**config.mk**
```make
export PLATFORM = ihp-sg13g2
export DESIGN_NAME = to_local
export DESIGN_NICKNAME = d
export VERILOG_FILES = /design/src/rtl/to_local.sv
export SDC_FILE = /design/constraint.sdc
export NUM_CORES = 1
export LEC_CHECK = 0
export BUFFER_PORTS_ARGS = -buffer_cell sg13g2_buf_2
export CAP_MARGIN = 40
export CORE_ASPECT_RATIO = 1.75
export CORE_MARGIN = 22
export CORE_UTILIZATION = 49
export CTS_CLUSTER_DIAMETER = 80
export DETAILED_ROUTE_END_ITERATION = 8
export GPL_ROUTABILITY_DRIVEN = 0
export PLACE_DENSITY = 0.78
export SLEW_MARGIN = 40
export SYNTH_ARGS = -nofsm -noshare
export SYNTH_HDL_FRONTEND = slang
export SYNTH_SLANG_ARGS = --single-unit
export TNS_END_PERCENT = 50
```
**constraint.sdc**
```tcl
create_clock -name clk -period 1.1 [get_ports clk]
set_input_delay 0.165 -clock clk [delete_from_list [all_inputs] [get_ports clk]]
set_output_delay 0.165 -clock clk [all_outputs]
set_load 0.01 [all_outputs]
```
**src/rtl/to_local.sv**
```systemverilog
// Local ejection port: round-robin merge of E/W/N/S packets into a buffer feeding the local core.
// Latency: one cycle from acceptance into an empty buffer to local_valid.
// Backpressure: in_ready_* drops when the registered occupancy is full; local_ready never reaches in_ready_*.
// Optional feature: define TO_LOCAL_DROP_CHECK_EN to discard (and count) packets with nonzero dx/dy.

// Generic synchronous FIFO with registered occupancy and a resettable store.
// Latency: head_dat reflects a push into an empty FIFO after the push edge.
// Backpressure: push is ignored when full, pop is ignored when empty.
module to_local_fifo #(
    parameter int WIDTH = 16,
    parameter int DEPTH = 4
) (
    input  logic                     clk,
    input  logic                     rst_n,
    input  logic                     push,
    input  logic [WIDTH-1:0]         push_dat,
    input  logic                     pop,
    output logic [WIDTH-1:0]         head_dat,
    output logic [$clog2(DEPTH):0]   count
);
    localparam int AW = $clog2(DEPTH);
    localparam int CW = AW + 1;
    localparam logic [CW-1:0] FULL_CNT = CW'(DEPTH);

    logic [WIDTH-1:0] mem [DEPTH];
    logic [AW-1:0]    wr_ptr;
    logic [AW-1:0]    rd_ptr;
    logic             do_push;
    logic             do_pop;

    assign do_push  = push && (count != FULL_CNT);
    assign do_pop   = pop && (count != '0);
    assign head_dat = mem[rd_ptr];

    // Pointers are log2(DEPTH) wide, so increment wraps modulo DEPTH.
    always_ff @(posedge clk or negedge rst_n) begin
        if (!rst_n) begin
            wr_ptr <= '0;
            rd_ptr <= '0;
            count  <= '0;
            for (int i = 0; i < DEPTH; i++) begin
                mem[i] <= '0;
            end
        end else begin
            if (do_push) begin
                mem[wr_ptr] <= push_dat;
                wr_ptr      <= wr_ptr + AW'(1);
            end
            if (do_pop) begin
                rd_ptr <= rd_ptr + AW'(1);
            end
            if (do_push && !do_pop) begin
                count <= count + CW'(1);
            end else if (do_pop && !do_push) begin
                count <= count - CW'(1);
            end
        end
    end
endmodule

// Round-robin arbiter over four neighbour ports feeding the ejection FIFO.
// Latency: one cycle from in_ready_* transfer to local_valid on an empty buffer.
// Backpressure: grant withheld while registered fifo_count equals FIFO_DEPTH.
module to_local #(
    parameter int FIFO_DEPTH = 4
) (
    input  logic                          clk,
    input  logic                          rst_n,
    input  logic [15:0]                   in_packet_e,
    input  logic [15:0]                   in_packet_w,
    input  logic [15:0]                   in_packet_n,
    input  logic [15:0]                   in_packet_s,
    input  logic                          in_valid_e,
    input  logic                          in_valid_w,
    input  logic                          in_valid_n,
    input  logic                          in_valid_s,
    output logic                          in_ready_e,
    output logic                          in_ready_w,
    output logic                          in_ready_n,
    output logic                          in_ready_s,
    output logic [15:0]                   local_packet,
    output logic                          local_valid,
    input  logic                          local_ready,
    output logic [$clog2(FIFO_DEPTH):0]   fifo_count,
    output logic [7:0]                    drop_cnt
);
    localparam int CW = $clog2(FIFO_DEPTH) + 1;
    localparam logic [CW-1:0] FULL_CNT = CW'(FIFO_DEPTH);

    logic [3:0]  req_vld;
    logic [15:0] req_dat [4];
    logic [1:0]  prio_ptr;
    logic [1:0]  gnt_idx;
    logic [1:0]  cand;
    logic        gnt_vld;
    logic [15:0] gnt_dat;
    logic        acc_vld;
    logic [3:0]  rdy_vec;
    logic        push_vld;
    logic        pop_vld;

    assign req_vld    = {in_valid_s, in_valid_n, in_valid_w, in_valid_e};
    assign req_dat[0] = in_packet_e;
    assign req_dat[1] = in_packet_w;
    assign req_dat[2] = in_packet_n;
    assign req_dat[3] = in_packet_s;

    // First requester at or after prio_ptr, scanning in index order.
    always_comb begin
        gnt_vld = 1'b0;
        gnt_idx = prio_ptr;
        cand    = 2'd0;
        for (int i = 0; i < 4; i++) begin
            cand = prio_ptr + 2'(i);
            if (!gnt_vld && req_vld[cand]) begin
                gnt_vld = 1'b1;
                gnt_idx = cand;
            end
        end
    end

    assign gnt_dat = req_dat[gnt_idx];

    // rst_n gates the grant so no ready can be seen while reset is held.
    assign acc_vld = gnt_vld && (fifo_count != FULL_CNT) && rst_n;
    assign rdy_vec = acc_vld ? (4'b0001 << gnt_idx) : 4'b0000;

    assign in_ready_e = rdy_vec[0];
    assign in_ready_w = rdy_vec[1];
    assign in_ready_n = rdy_vec[2];
    assign in_ready_s = rdy_vec[3];

    always_ff @(posedge clk or negedge rst_n) begin
        if (!rst_n) begin
            prio_ptr <= 2'd0;
        end else if (acc_vld) begin
            prio_ptr <= gnt_idx + 2'd1;
        end
    end

`ifdef TO_LOCAL_DROP_CHECK_EN
    logic misroute;

    assign misroute = (gnt_dat[15:12] != 4'd0) || (gnt_dat[11:8] != 4'd0);
    assign push_vld = acc_vld && !misroute;

    always_ff @(posedge clk or negedge rst_n) begin
        if (!rst_n) begin
            drop_cnt <= 8'd0;
        end else if (acc_vld && misroute && (drop_cnt != 8'hff)) begin
            drop_cnt <= drop_cnt + 8'd1;
        end
    end
`else
    assign push_vld = acc_vld;
    assign drop_cnt = 8'd0;
`endif

    assign local_valid = (fifo_count != '0);
    assign pop_vld     = local_valid && local_ready;

    to_local_fifo #(
        .WIDTH (16),
        .DEPTH (FIFO_DEPTH)
    ) u_fifo (
        .clk      (clk),
        .rst_n    (rst_n),
        .push     (push_vld),
        .push_dat (gnt_dat),
        .pop      (pop_vld),
        .head_dat (local_packet),
        .count    (fifo_count)
    );
endmodule

```
==> Word level (Yosys, flattened, before mapping) <==
Cells that the tools add are included.
{ "totals": {"ff_bits": 73, "input_bits": 71, "output_inout_bits": 32, "elab_cells": 74} }
{ "op_classes": {"add_sub_neg": 8, "order_cmp": 8, "n_eq_ne": 1, "shifts": 1, "n_mux": 27, "bitwise": 3, "n_reduce_logical": 18} }
{ "ops": {"columns": ["cell", "n"], "rows": [
  ["16-bit 2-to-1 mux", 5],
  ["16-bit binary-select mux with 2-bit select", 2],
  ["64-bit bitwise mux", 1],
  ["16-bit demux with 2-bit select", 1],
  ["2-bit by 3-bit < comparator with 1-bit output, second input constant", 4],
  ["1-bit logical AND", 11],
  ["3-bit greater-or-equal comparator, second input constant", 3],
  ["2-bit NOT with 3-bit output", 3],
  ["2-bit by 1-bit adder with 2-bit output, second input constant", 4],
  ["1-bit binary-select mux with 2-bit select", 4],
  ["1-bit 2-to-1 mux", 8],
  ["2-bit 2-to-1 mux", 3],
  ["3-bit 2-to-1 mux", 2],
  ["1-bit logical NOT", 5],
  ["2-bit adder, second input constant", 2],
  ["4-bit 2-to-1 mux", 1],
  ["1-bit by 2-bit left shift with 4-bit output, first input constant", 1],
  ["3-bit by 1-bit adder with 3-bit output, second input constant", 1],
  ["3-bit by 1-bit < comparator with 1-bit output, second input constant", 1],
  ["3-bit != test, second input constant", 1],
  ["3-bit nonzero test", 1],
  ["3-bit by 1-bit subtractor with 3-bit output, second input constant", 1],
  ["2-bit nonzero test", 1]
]} }

==> Longest topological paths before layout <==
Gate-level depths: netlist of the first run.
{ "depth": {"ltp_word": 19, "mapped_depth": 9, "depth_no_buf": 5} }

==> Hierarchy <==
From an unflattened synthesis of the first run, not the netlist that was laid out.
{ "hier_totals": {"hier_cells": 271, "area_unflattened_um2": 7263.0} }
{ "by_module_without_submodules": {"columns": ["mod", "n_inst", "cells_each", "area_each_um2", "seq_area_each_um2"], "rows": [
  ["to_local_fifo", 1, 204, 6003.8, 3478.2],
  ["to_local", 1, 67, 1259.1, 98.0]
]} }

==> Least setup slack after synthesis of the first run <==
Ideal clock, no wire load.
{ "synth_path": {"kind": "reg-to-reg", "start": "register u_fifo.count[0]", "end": "register u_fifo.mem[37] in the netlist's numbering", "setup_time_ps": 118, "arrival_time_ps": 1057, "required_time_ps": 982, "slack_ps": -75, "stages_incl_launch_ff": 10, "n_path_buf": 4, "synth_period_minus_slack_ps": 1175, "cell_sequence": "dfrbpq_1 buf_8 nor2_2 a221oi_1 buf_2 nand2_2 or2_1 buf_8 buf_16 mux2_1"} }
{ "synth_via": {"elab_chain_len": 4} }
{ "synth_lines": {"columns": ["item", "line_no", "rtl"], "rows": [
  ["from (decl)", "19", "output logic [$clog2(DEPTH):0] count"],
  ["from (signal assigned)", "53", "count <= count + CW'(1);"],
  ["from (signal assigned)", "55", "count <= count - CW'(1);"],
  ["3-bit != test *", "31, 125", null],
  ["1-bit logical AND (2 in a row)", "125", "assign acc_vld = gnt_vld && (fifo_count != FULL_CNT) && rst_n;"],
  ["1-bit logical AND *", "31", "assign do_push = push && (count != FULL_CNT);"],
  ["to (signal, indexed assignment)", "46", "mem[wr_ptr] <= push_dat;"],
  ["to (decl)", "25", "logic [WIDTH-1:0] mem [DEPTH];"]
]} }
Mark *: on every way between the ends. The rest lies on a longest branch, timed or not.
A chain may end at the register's enable or synchronous reset.

==> Worst setup path in the final report of the first run <==
{ "layout_path": {"start": "register prio_ptr[0]", "end": "output in_ready_e"} }
{ "layout_via": {"elab_chain_len": 15, "elab_cells_between_ends": 28, "cone_classes": "3 x add/sub; 1 x shift; 16 x mux; 8 x reduce/logical"} }
{ "layout_lines": {"columns": ["item", "line_no", "rtl"], "rows": [
  ["from (decl)", "92", "logic [1:0] prio_ptr;"],
  ["from (signal assigned)", "137", "prio_ptr <= gnt_idx + 2'd1;"],
  ["parallel branches: the longest is 14 deep, another holds 2-bit by 1-bit adder with 2-bit output", null, null],
  ["4-bit 2-to-1 mux *", "126", "assign rdy_vec = acc_vld ? (4'b0001 << gnt_idx) : 4'b0000;"],
  ["to (decl)", "77", "output logic in_ready_e,"]
]} }
Every way passes the cells marked *. The select of a mux whose other input is x is not followed.

==> results of run 1 <==
flip-flops by register name, indices dropped and copies added, names as in the netlist:
name	cells
u_fifo.wr_ptr	2
u_fifo.rd_ptr	2
u_fifo.count	3
prio_ptr	2
u_fifo.mem	64
worst min-delay path by stage:
stage                         startpoint               end  depth (start not counted)
final                        local_ready  u_fifo.rd_ptr[1]                          3
after floorplan                    rst_n       prio_ptr[0]                          0
after global routing         local_ready  u_fifo.rd_ptr[1]                          3
after global placement    u_fifo.mem[31]    u_fifo.mem[31]                          1
after CTS                    local_ready  u_fifo.rd_ptr[1]                          3
after detailed placement  u_fifo.mem[55]    u_fifo.mem[55]                          1
metrics by stage:
stage               total power, mW  setup WS [ns]  cells
floorplan                      9.09        -0.0455    265
global placement               10.4         -0.144    384
detailed placement             10.5         -0.184    384
CTS                            14.1         -0.241    424
global route                   14.6         -0.377    425
finish                         14.0         -0.276    425
layout make-up:
| type | count | area (um^2) |
|---|---|---|
| Timing Repair Buffer | 155 | 1700 |
| Clock inverter | 7 | 38.1 |
| Fill cell | 616 | 4690 |
| Tie cell | 8 | 58.1 |
| Inverter | 3 | 18.1 |
| Multi-Input combinational cell | 154 | 3010 |
| Sequential cell | 73 | 3590 |
| Clock buffer | 25 | 807 |
cells by family after synthesis:
kind of cell | after synthesis | share of synthesized area [%]
AO/OA/AOI/OAI | 15 | 2.22
XOR/XNOR | 7 | 1.47
AND/OR/NAND/NOR | 36 | 4.82
flip-flops | 73 | 51.6
buffers and inverters | 30 | 5.47
other | 1 | 0.105
multiplexers | 96 | 34.3
worst min-delay path, stage by stage:
cell,delay (ns)
buf_2,0.08
nand3_1,0.06
xnor2_1,0.06
power groups by stage:
stage               sequential, mW  combinational, mW  clock [mW]
CTS                           6.03               4.84        3.20
global route                  6.13               5.18        3.29
finish                        6.01               4.85        3.17
global placement              5.96               4.41           0
floorplan                     5.80               3.28           0
detailed placement            6.02               4.48           0
repair_timing:
action,in CTS,in global routing
pin swaps,7,3
setup buffers,9,3
setup endpoints to repair,85,85
resized for setup,27,9
layout by cell type, fill, tap and decap left out, types with 4 or more instances in the layout:
cell type	instances
o21ai_1	6
tielo	8
a21oi_1	4
mux4_1	32
dfrbpq_2	5
buf_8	10
buf_16	21
buf_2	101
nor2b_1	4
buf_4	8
mux2_1	64
dfrbpq_1	68
nand3_1	4
xnor2_1	4
buf_1	40
inv_1	9
routing by layer:
metal / vias up / part of all wire, %
Metal1: 1373 / -
Metal2: 1188 / 59
Metal3: 40 / 39
Metal4: 0 / 1.5
Metal5: - / 0
==> run_results.csv, run 1 <==
group,metric,value,unit
global_routing,grt_max_degree,17,
power,p_switching,3.19,mW
sta,drv_slew,0,
worst_setup_path,critPathRequiredTime,0.94,ns
cts,clk-insertion-delay-late,0.29,ns
die,tapCellCount,0,
sta,slew_headroom,90.6,%
die,die_h,201,um
yosys,ys_warn_count,1,
global_routing,grt-busiest-layer,"Metal2",
sta,setup_viol,84,
worst_setup_path,r2r_cells,9,
global_routing,grt_use_metal2,20.7,%
power,intPower,10.8,mW
global_routing,overflow,0,
worst_setup_path,end_kind,"output port",
detailed_routing,vias,2601,
sta,fanout_violations,1,
power,powerDensity,1520,nW/um^2
sta,tightest_slew,0.236,ns
layout,final_core_util,66.3,%
sta,post-route-min-period,1.38,ns
hold_path,min_path_type,"in2reg",
worst_setup_path,crit_cells,8,
yosys,syn_area,6930,um^2
worst_setup_path,startpoint,"prio_ptr[0]",
worst_setup_path,regToRegSetupSlack,-0.26,ns
yosys,synth_cell_types,31,
power,power_frac_clock,22.6,%
layout,fin_area,9220,um^2
worst_setup_path,critPathLaunchType,"flip-flop",
power,p_leak,381,nW
detailed_routing,wire_per_inst,33.1,um
worst_setup_path,cpMaxStageDelayCell,"dfrbpq_2",
sta,setup_ws,-0.276,ns
cts,ctsLongestPathBuffers,2,
sta,fmax,0.727,GHz
detailed_routing,wl_metal4,205,um
worst_setup_path,path_cells,"nor2_2, o21ai_1, nand3_1, buf_4, buf_16, and2_1, nor2b_1, buf_2",
detailed_routing,wl,14.1,mm
worst_setup_path,arrival,1.21,ns
sta,fin_skew,0.00674,ns
die,die_area,27000,um^2
sta,tns,-12.85,ns
cts,holdBufCountCts,0,
yosys,ys_seq_elements,73,
yosys,syn-instance-count,258,
yosys,ys.flop_type,"dfrbpq_1",
layout,layout.nets,483,
global_routing,use_metal3,10.0,%
sta,timing.final.crit_share,125,%
die,num_rows,41,
cts,cts_tree,"done",
power,p_seq_share,42.9,%
detailed_routing,drc,0,
cts,clkTransAtPathRegs,0.03,ns
global_routing,grt_pass1_wl,20.9,mm
flow_run,cap_violations,0,
layout,drive_gt1_share,36.5,%
global_routing,use_metal4,0.161,%
global_routing,track_usage,7.36,%
detailed_routing,wl_metal2,8.34,mm
worst_setup_path,path_delay_family,"simple AND/OR/NAND/NOR gates",
layout,area_growth,32.9,%
layout,n_antenna_cell,0,
sta,fin_hold_ws,0.108,ns
worst_setup_path,critPathBufInv,3,
worst_setup_path,cpPeakStageDelay,0.22,ns
global_routing,antenna_found_initial,0,
detailed_routing,ant_nets,0,
yosys,synth.avg_cell_area,26.9,um^2
die,start_util,49.8,%
yosys,synth.most_common_cell,"dfrbpq_1",
detailed_routing,metal3_length,5.51,mm
worst_setup_path,crit_path_max_fanout,4,
worst_setup_path,r2r_end,"u_fifo.mem[0]",
worst_setup_path,crit_type,"reg2out",
power,swShare,22.8,%
worst_setup_path,worstSetupEndpoint,"in_ready_e",
power,combPwrFrac,34.6,%
worst_setup_path,timing.rr.start,"prio_ptr[0]",
place,placed_cell_area,8060,um^2
place,hpwl,11.0,mm
cts,cts_num_sinks,73,
yosys,synth_area_leaders,"dfrbpq_1 52%, mux4_1 18%, mux2_1 17%",
die,die_w,134,um
die,coreArea,13900,um^2
yosys,seq_area_frac_synth,51.6,%
power,ir_drop,14300,uV
detailed_routing,avgViaCountPerCell,6.12,
detailed_routing,dr.pass1.iters,4,
yosys,synth_area_leader_cell,"dfrbpq_1",
yosys,yosys-top-cells-count,"73 x dfrbpq_1, 64 x mux2_1, 32 x mux4_1, 10 x buf_1",
status,violations,"max-fanout violations, negative setup slack",
cts,cts_buffers,17,
sta,rsz0062_at_grt,"true",
global_routing,grt_pass1_vias,2822,
sta,hold_viol,0,
place,numPortBuffers,94,
cts,root_buffer,"buf_8",
yosys,yosysTopAreaCellShare,51.6,%
status,status,"finished with violations",
detailed_routing,first_iter_violations,102,
die,io_pins,103,
cts,cts-htree-levels,4,
No activity file was read; power rests on OpenSTA's default activity.
==> run 2: changes to the inputs <==
SKIP_CTS_REPAIR_TIMING = 1   (was not set)
==> run 2 against run 1 <==
Compared with the run above: critical path type unchanged; cell area is 0.69% lower; largest cell class unchanged; routed wire length is 0.19% lower; the run still ends with max-fanout violations, negative setup slack unresolved; first-iteration DRC count is 24% higher; critical endpoint unchanged; fmax is 1.7% lower; count of clock-buffer cells in the layout stayed put; cell count is 0.24% higher; die area stayed put; clock power hardly changed; critical path depth stayed put; register-to-register slack better by 0.05 ns; sequential power hardly changed.
==> run_results.csv, run 2 (same netlist as run 1, synthesis figures left out) <==
group,metric,value,unit
worst_setup_path,path_delay_family,"buffers and inverters",
power,p_total,13.9,mW
sta,tightest_slew,0.237,ns
sta,rsz0062_at_grt,"true",
sta,setup_viol,83,
status,violations,"max-fanout violations, negative setup slack",
global_routing,grt_pass1_wl,20.5,mm
global_routing,overflow,0,
flow_run,cap_violations,0,
detailed_routing,vias,2606,
cts,ctsLongestPathBuffers,2,
layout,final_cell_mix,"104 x buf_2, 68 x dfrbpq_1, 64 x mux2_1",
worst_setup_path,critPathLaunchType,"flip-flop",
layout,layout_commonest_cell,"buf_2",
layout,area_growth,32.0,%
place,hpwl,11.0,mm
die,die_h,201,um
layout,top_register,"u_fifo.mem",
layout,stdcell_count,426,
sta,post-route-min-period,1.40,ns
sta,hold_viol,0,
die,num_rows,41,
global_routing,antenna_found_initial,0,
power,powerDensity,1520,nW/um^2
layout,layout.nets,484,
worst_setup_path,crit_path_max_fanout,8,
power,ir_drop,14400,uV
detailed_routing,wl_metal4,216,um
worst_setup_path,arrival,1.24,ns
sta,setup_ws,-0.300,ns
sta,fmax,0.714,GHz
place,numPortBuffers,94,
global_routing,track_usage,7.21,%
place,dp_slack,-0.184,ns
detailed_routing,metal3_length,5.46,mm
cts,root_buffer,"buf_8",
sta,slew_headroom,90.6,%
detailed_routing,avgViaCountPerCell,6.12,
worst_setup_path,critPathRequiredTime,0.94,ns
global_routing,grt_max_degree,17,
sta,fin_skew,0.00873,ns
die,start_util,49.8,%
layout,reg.largest.list,"u_fifo.mem x64, u_fifo.count x3",
die,die_area,27000,um^2
detailed_routing,dr.pass1.iters,4,
worst_setup_path,path_cells,"buf_1, o21ai_1, nand3_1, buf_4, buf_16, and2_1, nor2b_1, buf_2",
detailed_routing,wl_metal2,8.35,mm
layout,final_core_util,65.8,%
die,io_pins,103,
worst_setup_path,crit_type,"reg2out",
hold_path,min_path_type,"in2reg",
layout,drive_gt1_share,36.4,%
status,status,"finished with violations",
detailed_routing,ant_nets,0,
detailed_routing,wire_per_inst,32.9,um
layout,n_antenna_cell,0,
detailed_routing,first_iter_violations,126,
cts,cts-htree-levels,4,
sta,drv_slew,0,
worst_setup_path,cpMaxStageDelayCell,"dfrbpq_2",
place,placed_cell_area,8060,um^2
power,p_leak,380,nW
detailed_routing,drc,0,
cts,cts_num_sinks,73,
place,dp.cells,384,
cts,clkTransAtPathRegs,0.03,ns
detailed_routing,wl,14.0,mm
sta,timing.final.crit_share,127,%
worst_setup_path,critPathBufInv,4,
layout,fin_area,9150,um^2
cts,clk-insertion-delay-late,0.29,ns
die,tapCellCount,0,
global_routing,grt_pass1_vias,2771,
sta,fanout_violations,1,
die,die_w,134,um
cts,cts_tree,"done",
layout,largest_reg_flops,64,
die,coreArea,13900,um^2
cts,cts_buffers,17,
worst_setup_path,end_kind,"output port",
worst_setup_path,cpPeakStageDelay,0.23,ns
[run 2: cell type report]
cell class	count	area, um^2
Clock buffer	25	807
Clock inverter	7	38.1
Sequential cell	73	3590
Timing Repair Buffer	156	1630
Multi-Input combinational cell	154	3020
Inverter	3	16.3
Tie cell	8	58.1
Fill cell	630	4760
[run 2: routing by layer]
layer | part of all wire (%) | track usage [%] | up-vias
Metal1 | - | - | 1374
Metal2 | 60 | 20.3 | 1196
Metal3 | 39 | 9.87 | 36
Metal4 | 1.5 | 0.0893 | 0
Metal5 | 0 | 0 | -
[run 2: worst min-delay path, delay by kind of cell]
kind / cells / cell delay (ns)
XOR/XNOR: 1 / 0.06
AND/OR/NAND/NOR: 1 / 0.06
buffers and inverters: 1 / 0.08
[run 2: power breakdown]
| part | switching [mW] | internal, mW | total, mW |
|---|---|---|---|
| combinational | 1.73 | 3.02 | 4.75 |
| sequential | 0.547 | 5.46 | 6.01 |
| clock | 0.889 | 2.27 | 3.16 |
[run 2: metrics by stage]
stage | hold slack, ns | setup TNS, ns
3_3_place_gp | 0.308 | -9.14
3_5_place_dp | 0.311 | -11.25
4_1_cts | 0.0960 | -10.74
6_report | 0.111 | -10.86
5_1_grt | 0.0985 | -18.30
2_1_floorplan | 0.262 | -0.485
[run 2: path summary, 6_finish.rpt]
path | start | endpoint | slack (ns) | cells after the start
min in group asynchronous | rst_n | u_fifo.count[2] | 0.19 | 2
max in group asynchronous | rst_n | u_fifo.mem[63] | 0.27 | 4
worst max register to register | prio_ptr[1] | u_fifo.mem[11] | -0.21 | 8
worst min-delay path | local_ready | u_fifo.rd_ptr[1] | 0.11 | 3
worst max-delay path | prio_ptr[1] | in_ready_e | -0.30 | 8
worst min register to register | u_fifo.mem[42] | u_fifo.mem[42] | 0.32 | 1
